**src/rtl/pll_phase_ctrl_if.sv**
```systemverilog
// rtl/pll_phase_ctrl_if.sv - phase-step request/response bus for pll_phase_ctrl
interface pll_phase_ctrl_if #(
    parameter int CNT_W = 5
);
    logic             req_valid;
    logic             req_ready;
    logic [1:0]       req_ch;
    logic             req_dir;
    logic [CNT_W-1:0] req_count;
    logic             done;
    logic             err;

    modport master (
        output req_valid, req_ch, req_dir, req_count,
        input  req_ready, done, err
    );

    modport slave (
        input  req_valid, req_ch, req_dir, req_count,
        output req_ready, done, err
    );
endinterface

```
**src/rtl/pll_phase_ctrl.sv**
```systemverilog
// rtl/pll_phase_ctrl.sv - EHXPLLL lock supervisor and dynamic phase-step sequencer
module pll_phase_ctrl #(
    parameter int NUM_CH       = 4,
    parameter int PHASE_STEPS  = 32,
    parameter int CNT_W        = 5,
    parameter int STEP_SETUP   = 4,
    parameter int STEP_WIDTH   = 2,
    parameter int LOCK_FILTER  = 1024,
    parameter int LOCK_TIMEOUT = 1 << 20,
    parameter int RST_PULSE    = 16,
    localparam int POS_W       = $clog2(PHASE_STEPS)
) (
    input  logic                    clk,
    input  logic                    rst_n,
    input  logic                    pll_lock,
    output logic                    pll_rst,
    output logic [1:0]              phasesel,
    output logic                    phasedir,
    output logic                    phasestep,
    output logic                    phaseloadreg,
    output logic                    locked,
    pll_phase_ctrl_if.slave         req,
    output logic [NUM_CH*POS_W-1:0] phase_pos,
    output logic [7:0]              relock_cnt
);
    localparam int FILT_W = $clog2(LOCK_FILTER + 1);

    typedef enum logic [2:0] {
        S_RESET_PLL,
        S_WAIT_LOCK,
        S_IDLE,
        S_SETUP,
        S_PULSE,
        S_HOLD
    } state_t;

    state_t           state;
    logic [31:0]      cnt;
    logic             pend;
    logic [1:0]       lat_ch;
    logic             lat_dir;
    logic [CNT_W-1:0] lat_count;
    logic [POS_W-1:0] pos [NUM_CH];

    logic              lock_s1, lock_s2;
    logic [FILT_W-1:0] filt_cnt;

    assign phaseloadreg  = 1'b1;
    assign req.req_ready = (state == S_IDLE) && locked && !pend;

    always_comb begin
        phase_pos = '0;
        for (int i = 0; i < NUM_CH; i++) begin
            phase_pos[i*POS_W +: POS_W] = pos[i];
        end
    end

    // LOCK is asynchronous; locked needs LOCK_FILTER unbroken synced-high cycles
    always_ff @(posedge clk or negedge rst_n) begin
        if (!rst_n) begin
            lock_s1  <= 1'b0;
            lock_s2  <= 1'b0;
            filt_cnt <= '0;
            locked   <= 1'b0;
        end else begin
            lock_s1 <= pll_lock;
            lock_s2 <= lock_s1;
            if (!lock_s2) begin
                filt_cnt <= '0;
                locked   <= 1'b0;
            end else if (filt_cnt < FILT_W'(LOCK_FILTER)) begin
                filt_cnt <= filt_cnt + 1'b1;
                if (filt_cnt == FILT_W'(LOCK_FILTER - 1)) begin
                    locked <= 1'b1;
                end
            end
        end
    end

    always_ff @(posedge clk or negedge rst_n) begin
        if (!rst_n) begin
            state      <= S_RESET_PLL;
            cnt        <= '0;
            pend       <= 1'b0;
            lat_ch     <= '0;
            lat_dir    <= 1'b0;
            lat_count  <= '0;
            pll_rst    <= 1'b1;
            phasesel   <= '0;
            phasedir   <= 1'b0;
            phasestep  <= 1'b1;
            req.done   <= 1'b0;
            req.err    <= 1'b0;
            relock_cnt <= '0;
            for (int i = 0; i < NUM_CH; i++) begin
                pos[i] <= '0;
            end
        end else begin
            req.done <= 1'b0;
            req.err  <= 1'b0;
            if (state != S_RESET_PLL && state != S_WAIT_LOCK && !locked) begin
                // lock lost: abandon the partial step, its position is never counted
                state     <= S_WAIT_LOCK;
                phasestep <= 1'b1;
                cnt       <= '0;
                pend      <= 1'b0;
                req.err   <= pend || (state != S_IDLE);
            end else begin
                case (state)
                    S_RESET_PLL: begin
                        pll_rst <= 1'b1;
                        for (int i = 0; i < NUM_CH; i++) begin
                            pos[i] <= '0;
                        end
                        if (cnt == 32'(RST_PULSE - 1)) begin
                            state   <= S_WAIT_LOCK;
                            pll_rst <= 1'b0;
                            cnt     <= '0;
                        end else begin
                            cnt <= cnt + 1'b1;
                        end
                    end
                    S_WAIT_LOCK: begin
                        if (locked) begin
                            state <= S_IDLE;
                            cnt   <= '0;
                        end else if (cnt == 32'(LOCK_TIMEOUT - 1)) begin
                            state   <= S_RESET_PLL;
                            pll_rst <= 1'b1;
                            cnt     <= '0;
                            if (relock_cnt != 8'hff) begin
                                relock_cnt <= relock_cnt + 1'b1;
                            end
                        end else begin
                            cnt <= cnt + 1'b1;
                        end
                    end
                    S_IDLE: begin
                        if (pend) begin
                            pend <= 1'b0;
                            if (int'(lat_ch) >= NUM_CH || lat_count == '0) begin
                                req.done <= 1'b1;
                                req.err  <= int'(lat_ch) >= NUM_CH;
                            end else begin
                                phasesel <= lat_ch;
                                phasedir <= lat_dir;
                                cnt      <= '0;
                                state    <= S_SETUP;
                            end
                        end else if (req.req_valid && req.req_ready) begin
                            lat_ch    <= req.req_ch;
                            lat_dir   <= req.req_dir;
                            lat_count <= req.req_count;
                            pend      <= 1'b1;
                        end
                    end
                    S_SETUP: begin
                        if (cnt == 32'(STEP_SETUP - 1)) begin
                            state     <= S_PULSE;
                            phasestep <= 1'b0;
                            cnt       <= '0;
                        end else begin
                            cnt <= cnt + 1'b1;
                        end
                    end
                    S_PULSE: begin
                        if (cnt == 32'(STEP_WIDTH - 1)) begin
                            state     <= S_HOLD;
                            phasestep <= 1'b1;
                            cnt       <= '0;
                        end else begin
                            cnt <= cnt + 1'b1;
                        end
                    end
                    S_HOLD: begin
                        if (cnt == 32'(STEP_SETUP - 1)) begin
                            cnt <= '0;
                            for (int i = 0; i < NUM_CH; i++) begin
                                if (lat_ch == i[1:0]) begin
                                    if (lat_dir) begin
                                        pos[i] <= (pos[i] == POS_W'(PHASE_STEPS - 1)) ? '0 : pos[i] + 1'b1;
                                    end else begin
                                        pos[i] <= (pos[i] == '0) ? POS_W'(PHASE_STEPS - 1) : pos[i] - 1'b1;
                                    end
                                end
                            end
                            lat_count <= lat_count - 1'b1;
                            if (lat_count == CNT_W'(1)) begin
                                req.done <= 1'b1;
                                state    <= S_IDLE;
                            end else begin
                                state <= S_SETUP;
                            end
                        end else begin
                            cnt <= cnt + 1'b1;
                        end
                    end
                    default: state <= S_RESET_PLL;
                endcase
            end
        end
    end
endmodule

```
**src/flat_wrapper.sv**
```systemverilog
// flat-port wrapper written by rule: the top's interface ports become plain ports
module pll_phase_ctrl_flat 
#(
    parameter int NUM_CH       = 4,
    parameter int PHASE_STEPS  = 32,
    parameter int CNT_W        = 5,
    parameter int STEP_SETUP   = 4,
    parameter int STEP_WIDTH   = 2,
    parameter int LOCK_FILTER  = 1024,
    parameter int LOCK_TIMEOUT = 1 << 20,
    parameter int RST_PULSE    = 16,
    localparam int POS_W       = $clog2(PHASE_STEPS)
)
  (clk, rst_n, pll_lock, pll_rst, phasesel, phasedir, phasestep, phaseloadreg, locked, phase_pos, relock_cnt, req_req_valid, req_req_ch, req_req_dir, req_req_count, req_req_ready, req_done, req_err);
  pll_phase_ctrl_if #(.CNT_W(CNT_W)) req_i ();
  input  logic clk;
  input  logic rst_n;
  input  logic pll_lock;
  output logic pll_rst;
  output logic [1:0] phasesel;
  output logic phasedir;
  output logic phasestep;
  output logic phaseloadreg;
  output logic locked;
  output logic [NUM_CH*POS_W-1:0] phase_pos;
  output logic [7:0] relock_cnt;
  input wire logic [$bits(req_i.req_valid)-1:0] req_req_valid;
  input wire logic [$bits(req_i.req_ch)-1:0] req_req_ch;
  input wire logic [$bits(req_i.req_dir)-1:0] req_req_dir;
  input wire logic [$bits(req_i.req_count)-1:0] req_req_count;
  output wire logic [$bits(req_i.req_ready)-1:0] req_req_ready;
  output wire logic [$bits(req_i.done)-1:0] req_done;
  output wire logic [$bits(req_i.err)-1:0] req_err;
  assign req_i.req_valid = req_req_valid;
  assign req_i.req_ch = req_req_ch;
  assign req_i.req_dir = req_req_dir;
  assign req_i.req_count = req_req_count;
  assign req_req_ready = req_i.req_ready;
  assign req_done = req_i.done;
  assign req_err = req_i.err;
  pll_phase_ctrl #(.NUM_CH(NUM_CH), .PHASE_STEPS(PHASE_STEPS), .CNT_W(CNT_W), .STEP_SETUP(STEP_SETUP), .STEP_WIDTH(STEP_WIDTH), .LOCK_FILTER(LOCK_FILTER), .LOCK_TIMEOUT(LOCK_TIMEOUT), .RST_PULSE(RST_PULSE)) u_core (.clk(clk), .rst_n(rst_n), .pll_lock(pll_lock), .pll_rst(pll_rst), .phasesel(phasesel), .phasedir(phasedir), .phasestep(phasestep), .phaseloadreg(phaseloadreg), .locked(locked), .req(req_i), .phase_pos(phase_pos), .relock_cnt(relock_cnt));
endmodule
```
**config.mk**
```make
export PLATFORM = ihp-sg13g2
export DESIGN_NAME = pll_phase_ctrl_flat
export DESIGN_NICKNAME = d
export VERILOG_FILES = /design/src/rtl/pll_phase_ctrl_if.sv /design/src/rtl/pll_phase_ctrl.sv /design/src/flat_wrapper.sv
export SDC_FILE = /design/constraint.sdc
export NUM_CORES = 1
export LEC_CHECK = 0
export ABC_AREA = 1
export BUFFER_PORTS_ARGS = -buffer_cell sg13g2_buf_1
export CAP_MARGIN = 20
export CELL_PAD_IN_SITES_DETAIL_PLACEMENT = 1
export CELL_PAD_IN_SITES_GLOBAL_PLACEMENT = 2
export CORE_MARGIN = 25
export CORE_UTILIZATION = 41
export CTS_CLUSTER_SIZE = 6
export DETAILED_ROUTE_END_ITERATION = 8
export GPL_TIMING_DRIVEN = 1
export MAX_ROUTING_LAYER = Metal4
export PLACE_DENSITY_LB_ADDON = 0.1
export SLEW_MARGIN = 10
export SYNTH_ARGS = -nofsm -noshare
export SYNTH_HDL_FRONTEND = slang
export SYNTH_SLANG_ARGS = --single-unit
```
**constraint.sdc**
```tcl
create_clock -name clk -period 4.3 [get_ports clk]
set_input_delay 0.86 -clock clk [delete_from_list [all_inputs] [get_ports clk]]
set_output_delay 0.86 -clock clk [all_outputs]
set_load 0.1 [all_outputs]
```
Word-level counts from Yosys, hierarchy flattened. Index checks and enable logic that the tools add are counted.

Register bits: 93. Latch bits: 0. Memory bits (writable): 0. ROM bits: 0. Output and inout port bits: 38. Logic and storage cells: 179. Memories: 0.

Add/subtract/negate cells: 12. $mul: 0. Divide/modulo/power cells: 0. $lt $le $gt $ge: 1. Equality and inequality tests: 39. Shifts and indexed selects: 0. Multiplexer cells: 66. Bitwise logic cells: 4. Reductions and logical operators: 36.

Operator list (count): 32-bit two-way mux (8); 32-bit one-hot mux with 5 select lines (1); 5-bit two-way mux (19); 20-bit one-hot mux with 2 select lines (1); 32-bit by 1-bit adder with 32-bit output (second input constant) (1); 32-bit by 1-bit == test with 1-bit output (second input constant) (1); 32-bit by 2-bit == test with 1-bit output (second input constant) (1); 32-bit by 20-bit == test with 1-bit output (second input constant) (1); 32-bit by 4-bit == test with 1-bit output (second input constant) (1); 4-bit AND reduction (7); 3-bit two-way mux (9); 5-bit logical NOT (5); 5-bit by 1-bit subtractor with 5-bit output (second input constant) (5); 11-bit two-way mux (2); 5-bit by 1-bit adder with 5-bit output (second input constant) (4); 5-bit == test (second input constant) (4); 1-bit two-way mux (20); 20-bit two-way mux (1); 3-bit one-hot mux with 6 select lines (1); 3-bit by 1-bit inequality test with 1-bit output (second input constant) (5); 2-bit by 1-bit inequality test with 1-bit output (second input constant) (6); 11-bit by 1-bit adder with 11-bit output (second input constant) (1); 11-bit by 10-bit == test with 1-bit output (second input constant) (1); 11-bit less-than comparator (second input constant) (1); 28 further kinds (52).

Depth between registers and ports, before layout. Gate-level depths: netlist of run 1.

Word-level depth: 8. Gate-level depth with buffers: 19. Depth with buffers taken out: 19.

Worst setup path after synthesis of run 1. OpenSTA, ideal clock, no wires.

Path kind: reg2reg. Start: reg u_core.locked. End: reg u_core.lat_count[1]. Data arrival time: 2.694 ns. Data required time: 4.170 ns. Slack: 1.476 ns. Stages on the path, launching flop included: 9. Clock period less this slack: 2.824 ns. Cell sequence: dfrbpq_1 > buf_1 > inv_1 > nor3_1 > nand2_1 > a221oi_1 > buf_1 > nand2_1 > o21ai_1.

Word-level cells in the longest chain between the ends: 5. Elaborated cells on any way between the ends: 8. Classes of those cells: 1 x eq/ne; 1 x bitwise; 6 x reduce/logical.

Ends and longest elaborated chain: start: declaration (line pll_phase_ctrl.sv:21) `output logic locked,`; start signal: assignment (line pll_phase_ctrl.sv:64) `locked <= 1'b0;`; start signal: assignment (line pll_phase_ctrl.sv:70) `locked <= 1'b0;`; start signal: assignment (line pll_phase_ctrl.sv:74) `locked <= 1'b1;`; 1-bit logical AND (2 in a row) (line pll_phase_ctrl.sv:49) `assign req.req_ready = (state == S_IDLE) && locked && !pend;`; named net req_req_ready (line flat_wrapper.sv:31) `output wire logic [$bits(req_i.req_ready)-1:0] req_req_ready;`; 1-bit logical AND (line pll_phase_ctrl.sv:150) `end else if (req.req_valid && req.req_ready) begin`; 2-bit inequality test (no source line); 5-bit AND reduction (no source line); end signal: assignment (line pll_phase_ctrl.sv:153) `lat_count <= req.req_count;`; end signal: assignment (line pll_phase_ctrl.sv:187) `lat_count <= lat_count - 1'b1;`; end: declaration (line pll_phase_ctrl.sv:42) `logic [CNT_W-1:0] lat_count;`.

The timed path passes the listed nets, and every way through them passes these cells. A chain may end at the register's enable or synchronous reset.

Worst setup path after layout of run 1.
Start: reg u_core.state[1]. End: out req_req_ready.

Word-level cells in the longest chain between the ends: 3.

Ends and longest elaborated chain: start: declaration (line pll_phase_ctrl.sv:37) `state_t state;`; start signal: assignment (line pll_phase_ctrl.sv:82) `state <= S_RESET_PLL;`; start signal: assignment (line pll_phase_ctrl.sv:103) `state <= S_WAIT_LOCK;`; start signal: assignment (line pll_phase_ctrl.sv:116) `state <= S_WAIT_LOCK;`; 3-bit by 2-bit == test with 1-bit output (line pll_phase_ctrl.sv:49); 1-bit logical AND (2 in a row) (line pll_phase_ctrl.sv:49); end: declaration (line flat_wrapper.sv:31).

No other way between the ends.

==> results.md, run 1 <==
* Outcome: finished with violations
* Failing checks: fanout limit
* Setup Buffers After CTS at 0
* Register area share after synthesis at 50.80%
* DRT Wirelength at about 18 mm
* Vias in the first global route at around 4700
* Critical path's top delay family: buffers and inverters
* Fmax at between 400 and 500 MHz
* Syn_area_per_cell at roughly 14 um2
* Resize count post-CTS at 0
* 1st-pass router iterations at 5
* Final Cycle Share at 56.31%
* Post-route DRC at 0
* Min-delay worst type: reg -> reg
* Synth unique cells at 30
* Largest net degree at the start of global routing at 17
* Max clock buf depth at 2
* Sw Pwr at approximately 0.28 mW
* Port Buf Inserts at 48
* First-pass GRT wire length at between 20 and 30 mm
* CP endpoint kind: output pin
* DR WL/cell at ~26 um
* Vias at ~4300
* Startpoint types: flip-flop
* Slew Limit Fails at 0
* P per Cell Area at 197.3 nW/um2
* CP cell instances: inv_1, nor3_1, inv_1, nor3_1, buf_1
* Share of layout cells above drive strength 1 at under 10%
* Overflow after GRT at 0
* Layout Skew at around 0.016 ns
* Minimum clock period at approximately 2.4 ns
* NumNets Final at 718
* Final ANT Viol Nets at 0
* Max stage delay on crit path at 0.39 ns
* Required time worst endpoint at ~3.4 ns
* Gpl congestion at 0.6327
* Clock power share at 41.0%
* Power Internal at around 1.7 mW
* CP Max Fanout at 7
* Combinational fraction of design power at approximately 1.1%
* DR iter-0 viols at between 200 and 250
* H-tree level count at 4
* Placed Cells at 687
* CTS tree: done
* Max_slew headroom at approximately four fifths
* Die Wd at 197.9 um
* Part of the power in registers at 57.9%
* Initial cell density of the core at a little over two fifths
* Static Leakage at around 670 nW
* Synthesis-stage register bit count at 93
* Mapped Area at ~9000 um2
* # hold bufs at CTS at 0
* Die area at a little under 40000 um2
* R2r startpoint: u_core.cnt[0]
* Clock slew at reported path FFs at 0.03 ns
* Initial antenna violation count at 0
* Total CTS buffers at 17
* RSZ-0062 raised after global routing: false
* Max-fanout violation count at 1
* Sum Neg Setup Slack at 0 ns
* Num rows at 38
* Synth Net Count at ~640
* Post-route insts no fill at 707
* Worst Path Class, Setup: reg -> out
* Final hold violations at 0
* Die Span Y at 197.9 um
* Dpl hpwl at 14.37 mm
* Most frequent cells in the layout: inv_1 (98), dfrbpq_1 (93), nand2_1 (84)
* Crit-path slowest cell: buf_1
* Hold_sp: u_core.lock_s1
* Cells after Synth at 627
* MaxCap Viol Count at 0
* Total core area at approximately 21000 um2
* Clock Latency Late Sink at approximately 0.3 ns
* Worst vdd ir at approximately 3100 uV
* Worst EP arrival at approximately 1.6 ns
* GR Util All Layers at a little under a tenth
* Total clock sinks at 93
* Switching Share at ~14%
* Most common cell after layout, fill and taps aside: inv_1
* I/O pin count at 50
* Root Driver: buf_8
* Synthesis warning total at 1
* Setup Viol. Count Final at 0
* Synth-to-Final Area Change at 13.19%
* Worst slew pin tran at 0.4792 ns
* Worst Setup SP: u_core.state[1]
* N_diodes at 0
* Worst path bufs/invs at 3
* Tap cells at 0
* Vias per Instance at 6.141
[sequential cells by signal, summed over array words and instances (netlist names), 2 cells and up]
register / flops
u_core.phasesel: 2
u_core.phase_pos: 20
u_core.lat_ch: 2
u_core.lat_count: 5
u_core.relock_cnt: 8
u_core.filt_cnt: 11
u_core.state: 3
u_core.cnt: 32
[power by group through the flow]
stage | logic (mW) | registers [mW] | clock network [mW]
2_1_floorplan | 0.00572 | 1.17 | 0
3_3_place_gp | 0.0223 | 1.17 | 0
3_5_place_dp | 0.0229 | 1.17 | 0
4_1_cts | 0.0230 | 1.16 | 0.837
5_1_grt | 0.0252 | 1.16 | 0.871
6_report | 0.0222 | 1.16 | 0.821
[synthesized netlist by cell type (all sizes together)]
library cell / number / area share (%)
a21oi: 39 / 4.0
a21o: 6 / 0.85
xnor2: 7 / 1.1
xor2: 3 / 0.49
dfrbpq: 93 / 51
or2: 1 / 0.10
and3: 7 / 0.99
nor3: 46 / 5.0
inv: 97 / 5.9
nand4: 11 / 1.3
nand3b: 3 / 0.42
tiehi: 1 / 0.081
nand2: 89 / 7.4
a221oi: 1 / 0.16
nand3: 44 / 4.5
buf: 19 / 1.7
nand2b: 8 / 0.81
nor2b: 7 / 0.71
nor4: 5 / 0.61
nor2: 70 / 5.9
and2: 1 / 0.10
o21ai: 66 / 6.7
a22oi: 3 / 0.36
[worst paths after layout]
check / end / slack [ns] / cells after the start
setup / recovery: req_req_ready / 1.88 / 5
hold / removal: u_core.lock_s2 / 0.18 / 0
setup reg to reg: u_core.relock_cnt[3] / 1.95 / 13
hold reg to reg: u_core.lock_s2 / 0.18 / 0
max in group asynchronous: u_core.relock_cnt[6] / 2.55 / 5
min in group asynchronous: u_core.cnt[10] / 0.82 / 1
[through the flow]
step	total power, mW	utilization (%)	hold slack [ns]	worst slack [ns]	instance area (um2)
after CTS	2.020	47.96	0.1762	1.833	10150
after global routing	2.056	47.96	0.1391	1.645	10150
after floorplan	1.177	-	0.1836	1.476	8969
after detailed placement	1.194	44.34	0.1883	1.984	9386
after global placement	1.193	44.34	0.1894	2.037	9386
final	2.003	47.96	0.1819	1.878	10150
[layout make-up]
type	count	area, um2
clock buffer	17	749.3
sequential	93	4556
multi-input combinational	417	3718
timing repair buffer	79	573.4
clock inverter	3	16.33
tie	1	7.258
inverter	97	531.6
fill	1485	11020
[worst reg2reg max path, delay by kind of cell, from the launching register on]
| kind | cells | stage delay [ns] |
|---|---|---|
| buffers and inverters | 1 | 0.10 |
| and+or+nand+nor | 11 | 1.82 |
| DFF | 1 | 0.21 |
| xor gates and xnor gates | 1 | 0.10 |
[metal layers]
| layer | track usage (%) | part of all wire (%) | vias up | routed length, um |
|---|---|---|---|---|
| Metal4 | 0.02259 | 0.84 | 0 | 152 |
| Metal2 | 16.93 | 57 | 2017 | 10400 |
| Metal3 | 9.831 | 42 | 33 | 7540 |
| Metal1 | - | - | 2292 | - |
| Metal5 | - | 0 | - | 0 |
[cells by family after synthesis]
family | share of synthesized area [%]
AO/OA/AOI/OAI | 12.06
XOR/XNOR | 1.618
buffers and inverters | 7.668
flip-flops | 50.80
other | 0.08092
AND/OR/NAND/NOR | 27.78
(Power assumes the default switching activity.)
==> inputs of run 2 (changes only) <==
Settings changed: CORE_UTILIZATION 41 to 34.
Clock period 4.3 ns to 1.95 ns, I/O delays scaled along.
==> results.md, run 2 (same netlist as run 1, synthesis figures left out) <==
* Share of layout cells above drive strength 1 at ~7.4%
* Placed Cells at ~710
* Die Wd at around 210 um
* Most frequent cells in the layout: buf_1 (117), inv_1 (97), dfrbpq_1 (90)
* Final Cycle Share at 93.66%
* NumNets Final at 752
* Minimum clock period at about 1.8 ns
* Fill cell count at roughly 1900
* Final ANT Viol Nets at 0
* 1st-pass router iterations at 4
* Port Buf Inserts at 48
* Failing checks: fanout limit
* GR Util All Layers at roughly 8.0%
* P per Cell Area at 428.7 nW/um2
* Crit-path slowest cell: dfrbpq_2
* Post-route DRC at 0
* Synth-to-Final Area Change at 18.07%
* CP Max Fanout at 5
* Max stage delay on crit path at 0.20 ns
* H-tree level count at 4
* DRT Wirelength at 19.05 mm
* I/O pin count at 50
* DR iter-0 viols at between 150 and 200
* Outcome: finished with violations
* Final hold violations at 0
* Die area at between 40000 and 50000 um2
* Total core area at about 26000 um2
* Max_slew headroom at between 80% and 90%
* Final hold slack at around 0.17 ns
* Initial cell density of the core at 34.92%
* Min setup slack post-route at between 0.1 and 0.15 ns
* Die Span Y at ~210 um
* Setup Viol. Count Final at 0
* Number of flip-flops under the largest register name at 32
* Num rows at between 40 and 50
* Layout Skew at a little under 0.006 ns
* Crit-path most repeated cell: nor3_2
* Static Leakage at approximately 920 nW
* Total clock sinks at 93
* Total CTS buffers at 17
* Metal2 Routed Length at 11.04 mm
* Min-delay worst type: in -> reg
* MaxCap Viol Count at 0
* WL Metal3 at 7.904 mm
* Vias in the first global route at about 4700
* Worst EP arrival at between 2 and 2.5 ns
* Initial antenna violation count at 0
* Vias per Instance at around 6
* Slew Limit Fails at 0
* Sum Neg Setup Slack at 0 ns
* CP endpoint kind: flip-flop
* Root Driver: buf_8
* N_diodes at 0
* First-pass GRT wire length at 30.15 mm
* CTS tree: done
* Worst vdd ir at ~4300 uV
* Worst Path Class, Setup: reg -> reg
* Overflow after GRT at 0
* Required time worst endpoint at 2.13 ns
* Setup WS pre-CTS at slightly below 0.03 ns
* Max-fanout violation count at 1
* Most common cell after layout, fill and taps aside: buf_1
* Design Power at about 4.5 mW
* Largest net degree at the start of global routing at 17
* Fmax at 547.5 MHz
* Clock Latency Late Sink at about 0.30 ns
* Clock slew at reported path FFs at roughly 0.030 ns
* Startpoint types: flip-flop
* DR WL/cell at between 20 and 30 um
* CP cell instances: nand2_2, nor3_2, nand3_1, nor3_2, nand4_1, nor3_2, inv_2, nor2_2, nand3_1, nor2_2, nand2_2, buf_1, xnor2_1
* Max clock buf depth at 2
* Post-route insts no fill at around 750
* RSZ-0062 raised after global routing: true
* Metal4 wire length at roughly 110 um
* Top reg by flops: u_core.cnt
* Tap cells at 0
* Worst slew pin tran at roughly 0.43 ns
* Gpl congestion at ~0.62
* Vias at about 4500
* Dpl hpwl at 14.86 mm
run 2: cell types whose count changed in the layout (fill, tap and decap cells not counted), sizes merged:
cell	previous run	this run
buf	96	142
run 2: path summary, 6_finish.rpt:
check,startpoint,to,slack [ns],cells after the start
worst max register to register,u_core.cnt[0],u_core.relock_cnt[2],0.12,13
worst min-delay path,pll_lock,u_core.lock_s1,0.17,1
worst min register to register,u_core.lock_s1,u_core.lock_s2,0.20,0
max in group asynchronous,rst_n,u_core.relock_cnt[5],1.09,3
min in group asynchronous,rst_n,u_core.cnt[8],0.43,1
worst max-delay path,u_core.cnt[0],u_core.relock_cnt[2],0.12,13
run 2: final cells by class:
class                   instances  area, um2  share of cell area, %
clock buffers                  29      836.4                  7.899
repair buffers                113      869.1                  8.208
tie cells                       1      7.258                0.06854
flip-flops and latches         93       4561                  43.08
inverters                      97      533.4                  5.038
clock inverters                 3      16.33                 0.1542
multi-input cells             417       3765                  35.56
run 2: metrics by stage:
step | cell area (um2) | util, %
2_1_floorplan | 8983 | -
3_3_place_gp | 9620 | 37.46
3_5_place_dp | 9620 | 37.46
4_1_cts | 10470 | 40.78
5_1_grt | 10590 | 41.23
6_report | 10590 | 41.23
run 2: what timing repair did:
action                                  in CTS  in global routing
endpoints found under the setup margin       0                 31
resized for setup                            0                 12
setup buffers                                0                 10
hold buffers                                 0                  0
run 2: layer usage:
metal | track usage [%] | vias to the layer above | share of wire (%)
Metal2 | 14.91 | 2080 | 58
Metal4 | 0 | 0 | 0.56
Metal5 | - | - | 0
Metal1 | - | 2368 | -
Metal3 | 8.740 | 24 | 41
run 2: worst max-delay path: cells and delay by family (launching register included):
family	cells	cell delay, ns
buffers and inverters	2	0.17
XOR/XNOR	1	0.09
AND/OR/NAND/NOR	10	1.25
flip-flops	1	0.20
run 2: where the power goes:
part           internal (mW)  switching (mW)  total (mW)
registers               2.56         0.00238        2.56
clock network           1.30           0.618        1.92
logic                 0.0171          0.0416      0.0588
==> inputs of run 3 (changes only) <==
Settings changed: GPL_TIMING_DRIVEN 1 to 0, PLACE_DENSITY set to 0.78, PLACE_DENSITY_LB_ADDON 0.1 to unset.
==> results.md, run 3 (same netlist as run 1, synthesis figures left out) <==
* Outcome: finished with violations
* Failing checks: fanout limit
* Worst path bufs/invs at 3
* Min setup slack post-route at slightly above 0.06 ns
* Post-route insts no fill at about 760
* First-pass GRT wire length at around 30 mm
* CP cell instances: nand2_2, nor3_2, nand3_1, buf_4, nor3_2, nand4_1, nor3_2, buf_1, nand4_1, buf_4, nor3_2, nand3_1, nand2_1, a21oi_1
* R2R setup slack at roughly 0.062 ns
* Metal2 Routed Length at 10.63 mm
* Tap cells at 0
* DR iter-0 viols at roughly 200
* Most common cell after layout, fill and taps aside: buf_1
* Largest net degree at the start of global routing at 17
* Startpoint types: flip-flop
* Vias per Instance at about 6
* Placed Cells at between 700 and 800
* WL Metal3 at slightly above 8 mm
* Metal4 wire length at around 250 um
* Share of layout cells above drive strength 1 at a little under a tenth
* MaxCap Viol Count at 0
* Setup Viol. Count Final at 0
* DRT Wirelength at around 19 mm
* Min-delay worst type: in -> reg
* Crit-path slowest cell: dfrbpq_2
* # hold bufs at CTS at 0
* Port Buf Inserts at 48
* Top reg by flops: u_core.cnt
* Die area at 45120 um2
* NumNets Final at 768
* Total clock sinks at just over 90
* Max stage delay on crit path at 0.20 ns
* Clock Latency Late Sink at roughly 0.3 ns
* Minimum clock period at approximately 1.9 ns
* Worst vdd ir at roughly 6900 uV
* Initial antenna violation count at 0
* Final hold violations at 0
* Slew Limit Fails at 0
* N_diodes at 0
* Worst slew pin tran at about 0.44 ns
* RSZ-0062 raised after global routing: true
* Crit-path most repeated cell: nor3_2
* Vias in the first global route at 4699
* Fmax at ~530 MHz
* Setup WS pre-CTS at -0.09594 ns
* Max_slew headroom at approximately 83%
* GR Util All Layers at under 10%
* Total CTS buffers at 17
* Static Leakage at just over 900 nW
* Metal2 Use GR at roughly 14%
* I/O pin count at 50
* Final ANT Viol Nets at 0
* 1st-pass router iterations at 4
* Required time worst endpoint at around 2.1 ns
* Max clock buf depth at 2
* Final hold slack at around 0.17 ns
* Final Cycle Share at ~97%
* P per Cell Area at 414.8 nW/um2
* Critical path's top delay family: simple AND/OR/NAND/NOR gates
* CTS tree: done
* Number of flip-flops under the largest register name at 32
* Max-fanout violation count at 1
* DR WL/cell at about 25 um
* Metal3 Use GR at 8.953%
* Num rows at 42
* Die Wd at ~210 um
* Gpl congestion at between 0.6 and 0.7
* CP Max Fanout at 4
* Synth-to-Final Area Change at 19.08%
* Vias at about 4500
* Total core area at 25680 um2
* Clock slew at reported path FFs at roughly 0.03 ns
* Post-route DRC at 0
* Die Span Y at 212.4 um
* CP endpoint kind: flip-flop
* Dpl hpwl at between 10 and 15 mm
* Grt Metal4 use at less than 1%
* Gr busiest metal: Metal2
* Overflow after GRT at 0
* Most frequent cells in the layout: buf_1 (114), inv_1 (96), dfrbpq_1 (90)
* Worst EP arrival at 2.06 ns
* Layout Skew at ~0.010 ns
* Root Driver: buf_8
* Worst Path Class, Setup: reg -> reg
* H-tree level count at 4
* Initial cell density of the core at around a third
-- run 3: layout make-up --
| class | count | area, um2 |
|---|---|---|
| fillers | 1859 | 15000 |
| flip-flops and latches | 93 | 4561 |
| repair buffers | 110 | 825.6 |
| multi-input cells | 417 | 3825 |
| tie cells | 1 | 7.258 |
| clock inverters | 3 | 16.33 |
| inverters | 97 | 535.2 |
| clock buffers | 17 | 749.3 |
| plain buffers | 19 | 159.7 |
-- run 3: worst paths after layout --
path	start	end	depth (start not counted)
hold / removal	pll_lock	u_core.lock_s1	1
setup reg to reg	u_core.cnt[1]	u_core.cnt[31]	14
hold reg to reg	u_core.lock_s1	u_core.lock_s2	0
min in group asynchronous	rst_n	u_core.phasesel[1]	2
max in group asynchronous	rst_n	u_core.state[2]	4
setup / recovery	u_core.cnt[1]	u_core.cnt[31]	14
-- run 3: where the power goes --
part	switching [mW]	internal, mW	total (mW)
Sequential	0.00220	2.56	2.56
Clock	0.582	1.23	1.82
Combinational	0.0410	0.0133	0.0544
Total	0.626	3.80	4.43
-- run 3: per-stage QoR --
stage                     TNS, ns  util (%)  power [mW]  instance area (um2)
final                           0     41.59       4.430                10680
after global routing      -0.4430     41.59       4.549                10680
after CTS                       0     40.37       4.470                10370
after detailed placement   -1.429     37.24       2.638                 9564
after global placement     -94.33     36.34       2.641                 9331
after floorplan                 0         -       2.596                 8983
-- run 3: layer usage --
metal	vias up	share of wire [%]
Metal1	2395	-
Metal2	2096	56
Metal3	43	43
Metal4	0	1.3
Metal5	-	0
-- run 3: what timing repair did --
item | 4_1_cts | 5_1_grt
gates cloned | 0 | 0
endpoints found under the hold margin | 0 | 0
resized for setup | 4 | 25
setup buffers | 2 | 28
setup endpoints to repair | 33 | 53
pin swaps | 2 | 12
